### src/rtl/elevator_car_ctrl.sv
// Car motion sequencer: timed floor-to-floor travel, arrival decision and door dwell; owns the story register.
// Optional build macro ELEVATOR_DOOR_HOLD_EN adds the active-low door_hold_n panel input.
module elevator_car_ctrl #(
    parameter int TRAVEL_TICKS = 50000000,
    parameter int DOOR_TICKS   = 100000000,
    parameter int CNT_W        = 27
) (
    input  logic       clk,
    input  logic       rst_n,
    input  logic       turn_up,
    input  logic       turn_down,
    input  logic       floor_hit,
`ifdef ELEVATOR_DOOR_HOLD_EN
    input  logic       door_hold_n,
`endif
    output logic [2:0] story,
    output logic       moving_up,
    output logic       moving_down,
    output logic       door_open,
    output logic       served,
    output logic [2:0] state_dbg
);

    typedef enum logic [2:0] {
        IDLE   = 3'd0,
        UP     = 3'd1,
        DOWN   = 3'd2,
        ARRIVE = 3'd3,
        DOOR   = 3'd4
    } state_t;

    localparam logic [CNT_W-1:0] TRAVEL_LAST = CNT_W'(TRAVEL_TICKS - 1);
    localparam logic [CNT_W-1:0] DOOR_LAST   = CNT_W'(DOOR_TICKS - 1);

    state_t           state;
    logic [CNT_W-1:0] timer;
    logic             hold;

`ifdef ELEVATOR_DOOR_HOLD_EN
    assign hold = ~door_hold_n;
`else
    assign hold = 1'b0;
`endif

    assign state_dbg = state;

    always_ff @(posedge clk or negedge rst_n) begin
        if (!rst_n) begin
            state       <= IDLE;
            timer       <= '0;
            story       <= 3'd1;
            moving_up   <= 1'b0;
            moving_down <= 1'b0;
            door_open   <= 1'b0;
            served      <= 1'b0;
        end else begin
            served <= 1'b0;
            case (state)
                IDLE: begin
                    timer <= '0;
                    if (floor_hit) begin
                        state     <= DOOR;
                        door_open <= 1'b1;
                        served    <= 1'b1;
                    end else if (turn_up && story < 3'd3) begin
                        state     <= UP;
                        moving_up <= 1'b1;
                    end else if (turn_down && story > 3'd1) begin
                        state       <= DOWN;
                        moving_down <= 1'b1;
                    end
                end
                UP, DOWN: begin
                    if (timer == TRAVEL_LAST) begin
                        timer <= '0;
                        state <= ARRIVE;
                        story <= (state == UP) ? story + 3'd1 : story - 3'd1;
                    end else begin
                        timer <= timer + 1'b1;
                    end
                end
                ARRIVE: begin
                    // moving_up still records the direction just travelled.
                    timer <= '0;
                    if (floor_hit) begin
                        state       <= DOOR;
                        door_open   <= 1'b1;
                        served      <= 1'b1;
                        moving_up   <= 1'b0;
                        moving_down <= 1'b0;
                    end else if (moving_up && turn_up && story < 3'd3) begin
                        state <= UP;
                    end else if (moving_down && turn_down && story > 3'd1) begin
                        state <= DOWN;
                    end else begin
                        state       <= IDLE;
                        moving_up   <= 1'b0;
                        moving_down <= 1'b0;
                    end
                end
                DOOR: begin
                    // A re-press or a held door button restarts the full dwell.
                    if (floor_hit) begin
                        timer  <= '0;
                        served <= 1'b1;
                    end else if (hold) begin
                        timer <= '0;
                    end else if (timer == DOOR_LAST) begin
                        timer     <= '0;
                        state     <= IDLE;
                        door_open <= 1'b0;
                    end else begin
                        timer <= timer + 1'b1;
                    end
                end
                default: begin
                    state       <= IDLE;
                    timer       <= '0;
                    moving_up   <= 1'b0;
                    moving_down <= 1'b0;
                    door_open   <= 1'b0;
                end
            endcase
        end
    end

endmodule

### config.mk
export PLATFORM = asap7
export DESIGN_NAME = elevator_car_ctrl
export DESIGN_NICKNAME = d
export VERILOG_FILES = /design/src/rtl/elevator_car_ctrl.sv
export SDC_FILE = /design/constraint.sdc
export NUM_CORES = 1
export LEC_CHECK = 0
export ABC_CLOCK_PERIOD_IN_PS = 590
export BUFFER_PORTS_ARGS = -buffer_cell BUFx3_ASAP7_75t_R
export CAP_MARGIN = 20
export CORE_UTILIZATION = 43
export CORNER = WC
export CTS_BUF_LIST = BUFx8_ASAP7_75t_R BUFx16f_ASAP7_75t_R
export DETAILED_ROUTE_END_ITERATION = 8
export GPL_ROUTABILITY_DRIVEN = 1
export GPL_TIMING_DRIVEN = 0
export PLACE_DENSITY = 0.7
export SLEW_MARGIN = 20
export SYNTH_ARGS = -nofsm -noshare
export SYNTH_HDL_FRONTEND = slang
export SYNTH_SLANG_ARGS = --single-unit
### constraint.sdc
# times in ps, capacitances in fF
create_clock -name clk -period 590 [get_ports clk]
set_input_delay 118 -clock clk [delete_from_list [all_inputs] [get_ports clk]]
set_output_delay 118 -clock clk [all_outputs]
set_load 5 [all_outputs]
# After elaboration in Yosys (flattened, before gate mapping)
# Index checks and enable logic that the tools add are counted.
[word_totals]
output_inout_bits = 10
n_memories = 0
ramBits = 0
latchBits = 0
register_bits = 37
word_cells = 78
rom_bits = 0
[classes]
order_cmp = 2
muxes = 31
n_div = 0
multipliers = 0
n_reduce_logical = 16
addsub = 3
bitwise = 2
eq_ne = 17
shifts = 0
[op_table]
columns = ["op", "n"]
rows = [
  ["2-to-1 mux 27 bit", 3],
  ["one-hot mux 27 bit (2 select lines)", 1],
  ["adder 27 x 1 -> 27 bit (second input constant)", 1],
  ["equality test 27 x 26 -> 1 bit (second input constant)", 1],
  ["equality test 27 bit (second input constant)", 1],
  ["2-to-1 mux 3 bit", 8],
  ["!= test 2 bit (second input constant)", 7],
  ["2-to-1 mux 1 bit", 13],
  ["one-hot mux 3 bit (4 select lines)", 1],
  ["one-hot mux 1 bit (3 select lines)", 3],
  ["AND reduction 4 bit", 2],
  ["equality test 3 x 2 -> 1 bit (second input constant)", 2],
  ["logical AND 1 bit", 6],
  ["!= test 3 bit (second input constant)", 2],
  ["AND reduction 6 bit", 1],
  ["OR reduction 3 bit", 2],
  ["AND reduction 5 bit", 1],
  ["2-to-1 mux 2 bit", 2],
  ["!= test 4 bit (second input constant)", 1],
  ["OR reduction 2 bit", 2],
  ["adder 3 x 1 -> 3 bit (second input constant)", 1],
  ["equality test 3 x 1 -> 1 bit (second input constant)", 1],
  ["equality test 3 bit (second input constant)", 1],
  ["> comparator 3 x 1 -> 1 bit (second input constant)", 1],
  ["6 further kinds", 7],
]

# Depth between registers and ports, before layout
# Gate-level depths: netlist of run 1.
[logic_depth]
depth_word = 6
ltp_mapped = 8
ltp_nobuf = 5

# Worst setup path after synthesis of run 1
# Ideal clock, no wire load.
[synth_path]
path_type = "register to register"
startpoint = "register timer[0]"
endpoint = "register timer[17]"
path_buffers = 3
t_arrival_ps = 447.3
synth_period_minus_slack_ps = 479.7
stages_incl_launch_ff = 9
t_required_ps = 557.5
slack_ps = 110.3
setup_ps = 32.5
cell_sequence = "DFFASRHQNx1 OR3x1 BUFx3 OR4x1 BUFx6f OR4x1 OAI21x1 OA211x2 BUFx6f"
[synth_between]
elab_chain_len = 4
[synth_rtl]
columns = ["element", "line_no", "source"]
rows = [
  ["start, declared", "36", "logic [CNT_W-1:0] timer;"],
  ["start signal, assigned", "79", "timer <= timer + 1'b1;"],
  ["start signal, assigned", "113", "timer <= timer + 1'b1;"],
  ["adder 27 x 1 -> 27 bit / equality test 27 bit (equally long branches)", "79, 113, 108", ""],
  ["2-to-1 mux 27 bit", "108", "end else if (timer == DOOR_LAST) begin"],
  ["2-to-1 mux 27 bit", "103", "if (floor_hit) begin"],
  ["one-hot mux 27 bit (2 select lines) *", "58", "case (state)"],
]
# Mark *: on every way between the ends. The rest lies on a longest branch, timed or not.
# A chain may end at the register's enable or synchronous reset.

# Worst setup path in the final report of run 1
# Ends and elaborated chain as after synthesis.

==> metrics.md, run 1 <==
| Metric | Value |
|---|---|
| Initial Util | between 40% and 50% |
| Largest family of logic cells by synthesized area | simple AND/OR/NAND/NOR gates |
| Post-synthesis register bit count | 37 |
| Drt pass-1 iters | 3 |
| Final Cycle Share | a little under nine tenths |
| Post-synthesis xor/xnor area fraction | under 10% |
| Max Clk Rate | ~2.0 GHz |
| Top-area cell type share of the netlist area | 44.29% |
| Pwr Density | 2366 nW/um2 |
| Die Y | ~11 um |
| Num rows | 31 |
| Clk Latency, worst-skew pair | 67 ps |
| Slew @ Worst Pin | about 170 ps |
| Via Count | between 2k and 2.5k |
| PortBufs | 14 |
| Synthesized cell area | roughly 32 um2 |
| CP endpoint kind | flop |
| Crit Path Class | flop to flop |
| Crit start category | flop |
| Simple-Gate Fraction of Synth Area | about a third |
| Cell family with most CP delay | simple AND/OR/NAND/NOR gates |
| Max-cap violation count | 0 |
| Post-layout min period | just over 500 ps |
| WL final | roughly 540 um |
| P&R area growth vs syn | 18.00% |
| WP buf/inv | 3 |
| Die width | about 11 um |
| DR WL/cell | 1.596 um |
| Hold WC Path Type | input port to async pin |
| Max IR drop VDD | between 1 and 1.5 mV |
| CTS sink cnt | 37 |
| Total global routing track utilization | just over 6% |
| TritonCTS Buffers | 5 |
| Register area share after synthesis | about 44% |
| Placeable Area | slightly above 70 um2 |
| Cell variety after synth | 29 |
| Top Ports | 15 |
| Lkg Pwr | slightly above 0.4 uW |
| Top_reg_cell synth | DFFASRHQNx1 |
| Largest net degree at the start of global routing | 38 |
| CP Max Fanout | 10 |
| Placed cell count | 332 |
| FF-to-FF setup slack | 86 ps |
| First-pass GRT wire length | roughly 910 um |
| Postcts setup bufs | 0 |
| Final setup violation count | 0 |
| Nets | ~280 |
| Largest area contributor in the netlist | DFFASRHQNx1 |
| Gpl congestion | between 0.5 and 0.6 |
| Adder-cell share of the synthesized area | 0% |
| Via density per instance | ~6.4 |
| Gate Count Post-Synth | between 200 and 250 |
| Clock root cell | BUFx8 |
| Gr ovfl total | 0 |
| Status | finished clean |
| Vias in the first global route | between 2k and 2.5k |
| Asr flop ratio synth | 100.0% |
| Worst path cell trace | OR3x1, BUFx3, OR4x1, BUFx6f, OR4x1, OAI21x1, OA211x2, BUFx6f |
| H-tree levels | 2 |
| Final setup TNS | 0 ps |
| Max_slew headroom | 46.69% |
| 1st-iter DRT viols | 50 |
| Yosys warns | 1 |
| Layout cell share with drive strength beyond 1 | 25.27% |
| Post-CTS sizing | 0 |
| Setup Skew | around 3.1 ps |
| Max clock buf depth | 2 |
| Die Area | approximately 110 um2 |
| CP peak stage delay | 117 ps |
| Max-slew violation count | 0 |
| Syn_area_per_cell | between 0.1 and 0.15 um2 |
| Top post-synthesis cells by area | DFFASRHQNx1 44%, AND3x1 5.8%, NAND2x1 4.7% |
| Post-synthesis compound-gate area fraction | between 10% and 20% |
| ANT cells | 0 |
| RSZ-0062 raised after global routing | false |
| CTS clk-pin slew, worst paths | ~22 ps |
| Hold_buf cts | 0 |
| Dpl hpwl | 382.9 um |
| Layout Cells excl Fill | 339 |
| Worst path slowest cell | DFFASRHQNx1 |
| Crit path arrival time | ~540 ps |
| CP required | approximately 630 ps |
| Remaining antenna violation count after routing | 0 |
| Drt drc | 0 |
| Final hold viol count | 0 |
| CTS tree | done |
## layout make-up
| class | count | area [um2] |
|---|---|---|
| tie cells | 37 | 1.618 |
| well taps | 62 | 1.808 |
| inverters | 20 | 0.8748 |
| fillers | 382 | 34.04 |
| clock inverters | 1 | 0.04374 |
| multi-input cells | 151 | 15.73 |
| repair buffers | 14 | 1.225 |
| clock buffers | 6 | 1.050 |
| plain buffers | 11 | 0.9914 |
| flip-flops and latches | 37 | 14.03 |
## metal layers
layer / vias to the layer above / track usage, % / part of all wire [%] / wire length [um]
M7: - / 0 / 0 / 0
M6: 0 / 0 / 0 / 0
M5: 0 / 2.052 / 2.6 / 14
M4: 13 / 1.643 / 5.9 / 32
M3: 101 / 12.64 / 51 / 275
M2: 1219 / 13.89 / 40 / 218
M1: 845 / - / - / -
## through the flow
step | cell area, um2 | hold slack (ps) | power, uW | worst slack, ps | util (%)
after global routing | 37.37 | 81.44 | 90.94 | 73.25 | 52.33
after floorplan | 33.24 | 75.16 | 40.42 | 110.3 | -
final | 37.37 | 77.96 | 88.40 | 85.65 | 52.33
after global placement | 36.28 | 88.92 | 42.70 | 94.07 | 50.80
after detailed placement | 36.28 | 88.99 | 42.73 | 90.33 | 50.80
after CTS | 37.37 | 80.35 | 88.90 | 86.42 | 52.33
## registers in the layout, summed over array words and instances (netlist names)
name / cells
timer: 27
state_dbg: 3
story: 3
door_open: 1
moving_down: 1
moving_up: 1
served: 1
## worst paths after layout
check	from	to	depth (start not counted)
worst max-delay path	timer[0]	timer[17]	8
worst min-delay path	rst_n	moving_up	1
worst max register to register	timer[0]	timer[17]	8
worst min register to register	door_open	door_open	1
max in group asynchronous	rst_n	story[0]	1
min in group clk	floor_hit	served	2
## cell usage after synthesis (all sizes together), types with 4 or more instances
library cell and number:
OR2 6, AND5 6, XNOR2 5, AND2 13, AND3 21, DFFASRHQN 37, XOR2 7, AO21 7
BUF 11, OAI21 9, OR3 13, NOR2 10, AND4 7, INV 20, NAND2 17, OR4 13
OA211 4
## power by group
group / switching, uW / leakage [uW] / internal [uW]
sequential: 0.537 / 0.0730 / 35.0
clock: 19.3 / 0.0202 / 27.2
combinational: 4.19 / 0.312 / 1.84
total: 24.0 / 0.405 / 64.0
## layout by cell type, fill, tap and decap left out, drive strengths merged, types with 9 or more instances in the layout
master / instances
DFFASRHQN: 37
TIEHI: 37
BUF: 31
INV: 21
AND3: 21
NAND2: 17
AND2: 13
OR3: 13
OR4: 13
NOR2: 10
OAI21: 9
## worst register-to-register path: cells and delay by family, from the launching register on
family,cells,stage delay [ps]
AO/OA/AOI/OAI,2,66
buffers and inverters,3,101
flip-flops,1,117
AND/OR/NAND/NOR,3,192
## kinds of logic after synthesis
family / Yosys count
flip-flops: 37
buffers and inverters: 31
AO/OA/AOI/OAI: 29
XOR/XNOR: 12
other: 1
AND/OR/NAND/NOR: 110
Power figures use the tool's default switching activity.
==> run 2: changes to the inputs <==
--- a/config.mk
+++ b/config.mk
@@ -8,6 +8,7 @@
 export ABC_CLOCK_PERIOD_IN_PS = 590
 export BUFFER_PORTS_ARGS = -buffer_cell BUFx3_ASAP7_75t_R
 export CAP_MARGIN = 20
+export CORE_MARGIN = 2
 export CORE_UTILIZATION = 43
 export CORNER = WC
 export CTS_BUF_LIST = BUFx8_ASAP7_75t_R BUFx16f_ASAP7_75t_R
==> run 2 against run 1 <==
Hold slack improved by 2.5 ps; critical path depth did not move; setup slack improved by 1.0 ps; register-to-register slack barely moved; first-iteration DRC count rose by 52%; count of clock-buffer cells in the layout did not move; global-route usage fell by 1.9 points; clock skew fell by 0.17 ps; core utilization rose by 0.44 points; non-clock buffer count did not move.
==> metrics.md, run 2 (synthesis results as in run 1) <==
| Metric | Value |
|---|---|
| RSZ-0062 raised after global routing | false |
| Die Area | 158.3 um2 (+41%) |
| M4 WL | 37 um (+16%) |
| Nets | 282 (unchanged) |
| CTS sink cnt | 37 (unchanged) |
| Clock root cell | BUFx8 |
| Largest register FFs | 27 (unchanged) |
| Num rows | 31 (unchanged) |
| CTS tree | done |
| Final Cycle Share | 85.31% (-0.18 points) |
| Die Y | 12.58 um (+19%) |
| Area of the multi-input gates | 15.73 um2 (unchanged) |
| Worst path slowest cell | DFFASRHQNx1 |
| Vias in the first global route | 2025 (-0.099%) |
| DR WL M3 | 285 um (+3.6%) |
| CTS clk-pin slew, worst paths | 22 ps (about the same) |
| Pwr Density | 2401 nW/um2 (+1.5%) |
| Max-cap violation count | 0 (unchanged) |
| Status | finished clean |
| Max-slew violation count | 0 (unchanged) |
| Post-layout min period | 503.3 ps (-1.044 ps) |
| Final hold viol count | 0 (unchanged) |
| Hold WC Path Type | input port to async pin |
| Remaining antenna violation count after routing | 0 (unchanged) |
| P&R area growth vs syn | 18.23% |
| Wire length on M2 | 230 um (+5.5%) |
| H-tree levels | 2 (unchanged) |
| Lkg Pwr | 0.4065 uW (+0.26%) |
| Top Ports | 15 (unchanged) |
| DR WL/cell | 1.665 um (+4.3%) |
| 1st-iter DRT viols | 76 (+52%) |
| Drt pass-1 iters | 2 (-1) |
| Gr ovfl total | 0 (unchanged) |
| TritonCTS Buffers | 5 (unchanged) |
| Via density per instance | 6.471 (+0.71%) |
| Placeable Area | 70.96 um2 (-0.63%) |
| Initial Util | 44.63% (+0.28 points) |
| Place WS | 91.24 ps (+0.9102 ps) |
| Dpl hpwl | 409.3 um (+6.9%) |
| Clk Latency, worst-skew pair | 67 ps (about the same) |
| Max IR drop VDD | 0.8530 mV (-38%) |
| Crit Path Class | flop to flop |
| ANT cells | 0 (unchanged) |
| Max clock buf depth | 2 (unchanged) |
| Max_slew headroom | 44.43% (-2.3 points) |
| Setup Skew | 2.978 ps (-0.1669 ps) |
| Hold_buf cts | 0 (unchanged) |
| CP endpoint kind | flop |
| WL final | 566 um (+4.6%) |
| CP peak stage delay | 117 ps (about the same) |
| Most frequent cells in the layout | 37 x DFFASRHQNx1, 37 x TIEHIx1, 21 x INVx1, 21 x AND3x1 |
| CP required | 629 ps (about the same) |
| Crit path arrival time | 542 ps (about the same) |
| Crit start category | flop |
| FF-to-FF setup slack | 87 ps (about the same) |
| Postcts setup bufs | 0 (unchanged) |
| Sequential Area | 14.03 um2 (unchanged) |
| Gpl congestion | 0.5572 (+5.1%) |
| WP buf/inv | 3 (unchanged) |
| Final setup violation count | 0 (unchanged) |
| Via Count | 2200 (+1.0%) |
| Fillers | 417 (+9.2%) |
| Top reg by flops | timer |
| PortBufs | 14 (unchanged) |
| Slew @ Worst Pin | 177.8 ps (+7.236 ps) |
| Die width | 12.58 um (+19%) |
| Drt drc | 0 (unchanged) |
| Worst path cell trace | OR3x1, BUFx3, OR4x1, BUFx6f, OR4x1, OAI21x1, OA211x2, BUFx6f |
| First-pass GRT wire length | 931 um (+2.9%) |
| Total global routing track utilization | 4.329% (-1.9 points) |
| CP Max Fanout | 10 (unchanged) |
| Largest net degree at the start of global routing | 38 (unchanged) |
| Post-CTS sizing | 0 (unchanged) |
| Setup ws final | 86.70 ps (+1.044 ps) |
| Final setup TNS | 0 ps (unchanged) |
| Max Clk Rate | 1.987 GHz (+0.21%) |
| Cell family with most CP delay | simple AND/OR/NAND/NOR gates |
| Layout cell share with drive strength beyond 1 | 25.54% (+0.27 points) |
-- run 2: changes by cell type in the layout (fill, tap and decap cells not counted) --
cell,delta
INVx3,+1
-- run 2: routing by layer --
layer / global-route usage, % / share of wire, %
M2: 9.774 / 41
M3: 8.814 / 50
M4: 1.177 / 6.5
M5: 1.206 / 2.1
M6: 0 / 0
M7: 0 / 0
-- run 2: per-stage QoR --
step                      instance area, um2  utilization, %  total power (uW)  cells  hold slack [ps]
after global routing                   37.44           52.76             93.15    340            83.19
after detailed placement               36.28           51.12             42.76    332            90.21
after CTS                              37.44           52.76             90.24    340            80.91
after floorplan                        33.24               -             40.42    256            75.16
after global placement                 36.28           51.12             42.73    332            89.57
final                                  37.44           52.76             89.90    340            80.41
-- run 2: final cells by class --
cell class	count	share of cell area (%)
buffer	11	2.648
clock buffer	6	2.804
clock inverter	2	0.3115
inverter	20	2.336
multi-input combinational	151	42.02
sequential	37	37.46
tap	62	4.829
tie	37	4.322
timing repair buffer	14	3.271
-- run 2: report_power, final --
part,internal (uW),switching [uW]
logic,1.84,4.26
clock network,27.7,20.2
registers,34.9,0.540
total,64.5,25.0
-- run 2: final timing paths --
kind | startpoint | to | depth (start not counted)
worst max-delay path | timer[0] | timer[17] | 8
worst min-delay path | rst_n | state_dbg[2] | 1
worst max register to register | timer[0] | timer[17] | 8
worst min register to register | moving_down | moving_down | 1
max in group asynchronous | rst_n | story[0] | 1
min in group clk | floor_hit | served | 2
==> run 3: changes to the inputs <==
--- a/config.mk
+++ b/config.mk
@@ -8,6 +8,8 @@
 export ABC_CLOCK_PERIOD_IN_PS = 590
 export BUFFER_PORTS_ARGS = -buffer_cell BUFx3_ASAP7_75t_R
 export CAP_MARGIN = 20
+export CELL_PAD_IN_SITES_DETAIL_PLACEMENT = 0
+export CELL_PAD_IN_SITES_GLOBAL_PLACEMENT = 1
 export CORE_MARGIN = 2
 export CORE_UTILIZATION = 43
 export CORNER = WC
@@ -15,7 +17,7 @@
 export DETAILED_ROUTE_END_ITERATION = 8
 export GPL_ROUTABILITY_DRIVEN = 1
 export GPL_TIMING_DRIVEN = 0
-export PLACE_DENSITY = 0.7
+export PLACE_DENSITY = 0.81
 export SLEW_MARGIN = 20
 export SYNTH_ARGS = -nofsm -noshare
 export SYNTH_HDL_FRONTEND = slang
==> run 3 against run 2 <==
Design area is 0.31% higher; combinational power is 1% lower; non-clock buffer count stayed put; global-route usage is 0.077 points higher; first-iteration DRC count is 16% lower; via count is 0.77% higher; maximum frequency is 0.57% lower; hold slack worse by 5.5 ps; sequential share of layout area is 0.12 points lower; count of clock-buffer cells in the layout is 1 higher; critical path depth stayed put.
==> metrics.md, run 3 (synthesis results as in run 1) <==
| Metric | Value |
|---|---|
| Post-CTS sizing | 0 (unchanged) |
| Top Ports | 15 (unchanged) |
| Clk Latency, worst-skew pair | 67 ps (about the same) |
| WL final | 569 um (+0.53%) |
| Setup Skew | 3.745 ps (+0.7665 ps) |
| Post-layout min period | 506.2 ps (+2.878 ps) |
| Crit start category | flop |
| Wire length on M2 | 228 um (-0.87%) |
| Pwr Density | 2482 nW/um2 (+3.4%) |
| CP endpoint kind | flop |
| Worst path slowest cell | DFFASRHQNx1 |
| 1st-iter DRT viols | 64 (-16%) |
| Max_slew headroom | 46.52% (+2.1 points) |
| M4 WL | 34 um (-8.1%) |
| Initial Util | 44.63% (unchanged) |
| Largest net degree at the start of global routing | 38 (unchanged) |
| PortBufs | 14 (unchanged) |
| Die Y | 12.58 um (unchanged) |
| ANT cells | 0 (unchanged) |
| DR WL/cell | 1.674 um (+0.53%) |
| Num rows | 31 (unchanged) |
| Gpl congestion | 0.5625 (+0.95%) |
| Via Count | 2217 (+0.77%) |
| Crit Path Class | flop to flop |
| TritonCTS Buffers | 5 (unchanged) |
| Die width | 12.58 um (unchanged) |
| CTS clk-pin slew, worst paths | 22 ps (about the same) |
| CP required | 628 ps (about the same) |
| Final Cycle Share | 85.79% (+0.49 points) |
| Hold Slack | 74.90 ps (-5.504 ps) |
| Fillers | 411 (-1.4%) |
| Max-cap violation count | 0 (unchanged) |
| Vias in the first global route | 2005 (-0.99%) |
| Placeable Area | 70.96 um2 (unchanged) |
| Status | finished clean |
| H-tree levels | 2 (unchanged) |
| CP Max Fanout | 10 (unchanged) |
| Most frequent cells in the layout | 37 x DFFASRHQNx1, 37 x TIEHIx1, 21 x AND3x1 |
| CTS sink cnt | 37 (unchanged) |
| Worst path cell trace | OR3x1, BUFx3, OR4x1, BUFx6f, OR4x1, OAI21x1, OA211x2, BUFx6f |
| Layout cell share with drive strength beyond 1 | 25.90% (+0.36 points) |
| Postcts setup bufs | 0 (unchanged) |
| Top Metal Used | M5 |
| Hold WC Path Type | input port to async pin |
| Clock root cell | BUFx8 |
| DR WL M3 | 297 um (+4.2%) |
| Drt pass-1 iters | 3 (+1) |
| Cell area after layout | 37.56 um2 (+0.31%) |
| Max IR drop VDD | 0.9781 mV (+15%) |
| Max Clk Rate | 1.976 GHz (-0.57%) |
| First-pass GRT wire length | 951 um (+2.1%) |
| Largest register FFs | 27 (unchanged) |
| Nets | 282 (unchanged) |
| Die Area | 158.3 um2 (unchanged) |
| Top reg by flops | timer |
| Drt drc | 0 (unchanged) |
| Remaining antenna violation count after routing | 0 (unchanged) |
| Dpl hpwl | 422.2 um (+3.2%) |
| Gr ovfl total | 0 (unchanged) |
| Placed instance area | 36.28 um2 (unchanged) |
| Final hold viol count | 0 (unchanged) |
| Slew @ Worst Pin | 171.1 ps (-6.678 ps) |
| Via density per instance | 6.521 (+0.77%) |
| Hold_buf cts | 0 (unchanged) |
| CP peak stage delay | 118 ps (about the same) |
| Final setup TNS | 0 ps (unchanged) |
| Max-slew violation count | 0 (unchanged) |
| RSZ-0062 raised after global routing | false |
| Total global routing track utilization | 4.406% (+0.077 points) |
| Max clock buf depth | 2 (unchanged) |
| Crit path arrival time | 544 ps (+2 ps) |
| P&R area growth vs syn | 18.60% |
| Final setup violation count | 0 (unchanged) |
| CTS tree | done |
| Lkg Pwr | 0.4091 uW (+0.64%) |
==> run 3: cell types whose count changed in the layout (fill, tap and decap cells not counted), sizes merged <==
cell | before | now
BUF | 31 | 32
INV | 22 | 21
==> run 3: worst max-delay path: cells and delay by family (launching register included) <==
kind                   cells  cell delay (ps)
AO/OA/AOI/OAI              2               66
buffers and inverters      3              100
flip-flops                 1              118
AND/OR/NAND/NOR            3              190
==> run 3: cell type report <==
type / count / area (um2) / area share [%]
Buffer: 11 / 0.9914 / 2.640
Tap cell: 62 / 1.808 / 4.814
Sequential cell: 37 / 14.03 / 37.34
Inverter: 20 / 0.8748 / 2.329
Multi-Input combinational cell: 151 / 15.73 / 41.89
Clock inverter: 1 / 0.05832 / 0.1553
Tie cell: 37 / 1.618 / 4.309
Clock buffer: 7 / 1.225 / 3.261
Timing Repair Buffer: 14 / 1.225 / 3.261
==> run 3: report_power, final <==
part	leakage (uW)	switching, uW	total, uW	internal, uW
Combinational	0.312	4.17	6.32	1.84
Clock	0.0238	19.6	51.3	31.7
Sequential	0.0730	0.549	35.6	34.9
==> run 3: per-stage QoR <==
step | instances | power (uW) | setup WS (ps) | util [%]
4_1_cts | 340 | 93.63 | 86.72 | 52.93
6_report | 340 | 93.22 | 83.82 | 52.93
5_1_grt | 340 | 96.32 | 72.41 | 52.93
3_5_place_dp | 332 | 42.74 | 90.96 | 51.12
2_1_floorplan | 256 | 40.42 | 110.3 | -
3_3_place_gp | 332 | 42.70 | 92.57 | 51.12
==> run 3: worst paths after layout <==
check | start | endpoint | slack, ps | cells after the start
max | timer[0] | timer[17] | 84 | 8
min | rst_n | timer[0] | 75 | 1
max reg2reg | timer[0] | timer[17] | 84 | 8
min reg2reg | door_open | door_open | 88 | 1
max in group asynchronous | rst_n | story[0] | 429 | 1
min in group clk | door_open | door_open | 88 | 1
==> run 3: layer usage <==
layer / global-route usage [%] / vias to the layer above
M6: 0 / 0
M2: 9.903 / 1265
M1: - / 846
M3: 9.188 / 86
M7: 0 / -
M5: 0.9550 / 0
M4: 1.226 / 20
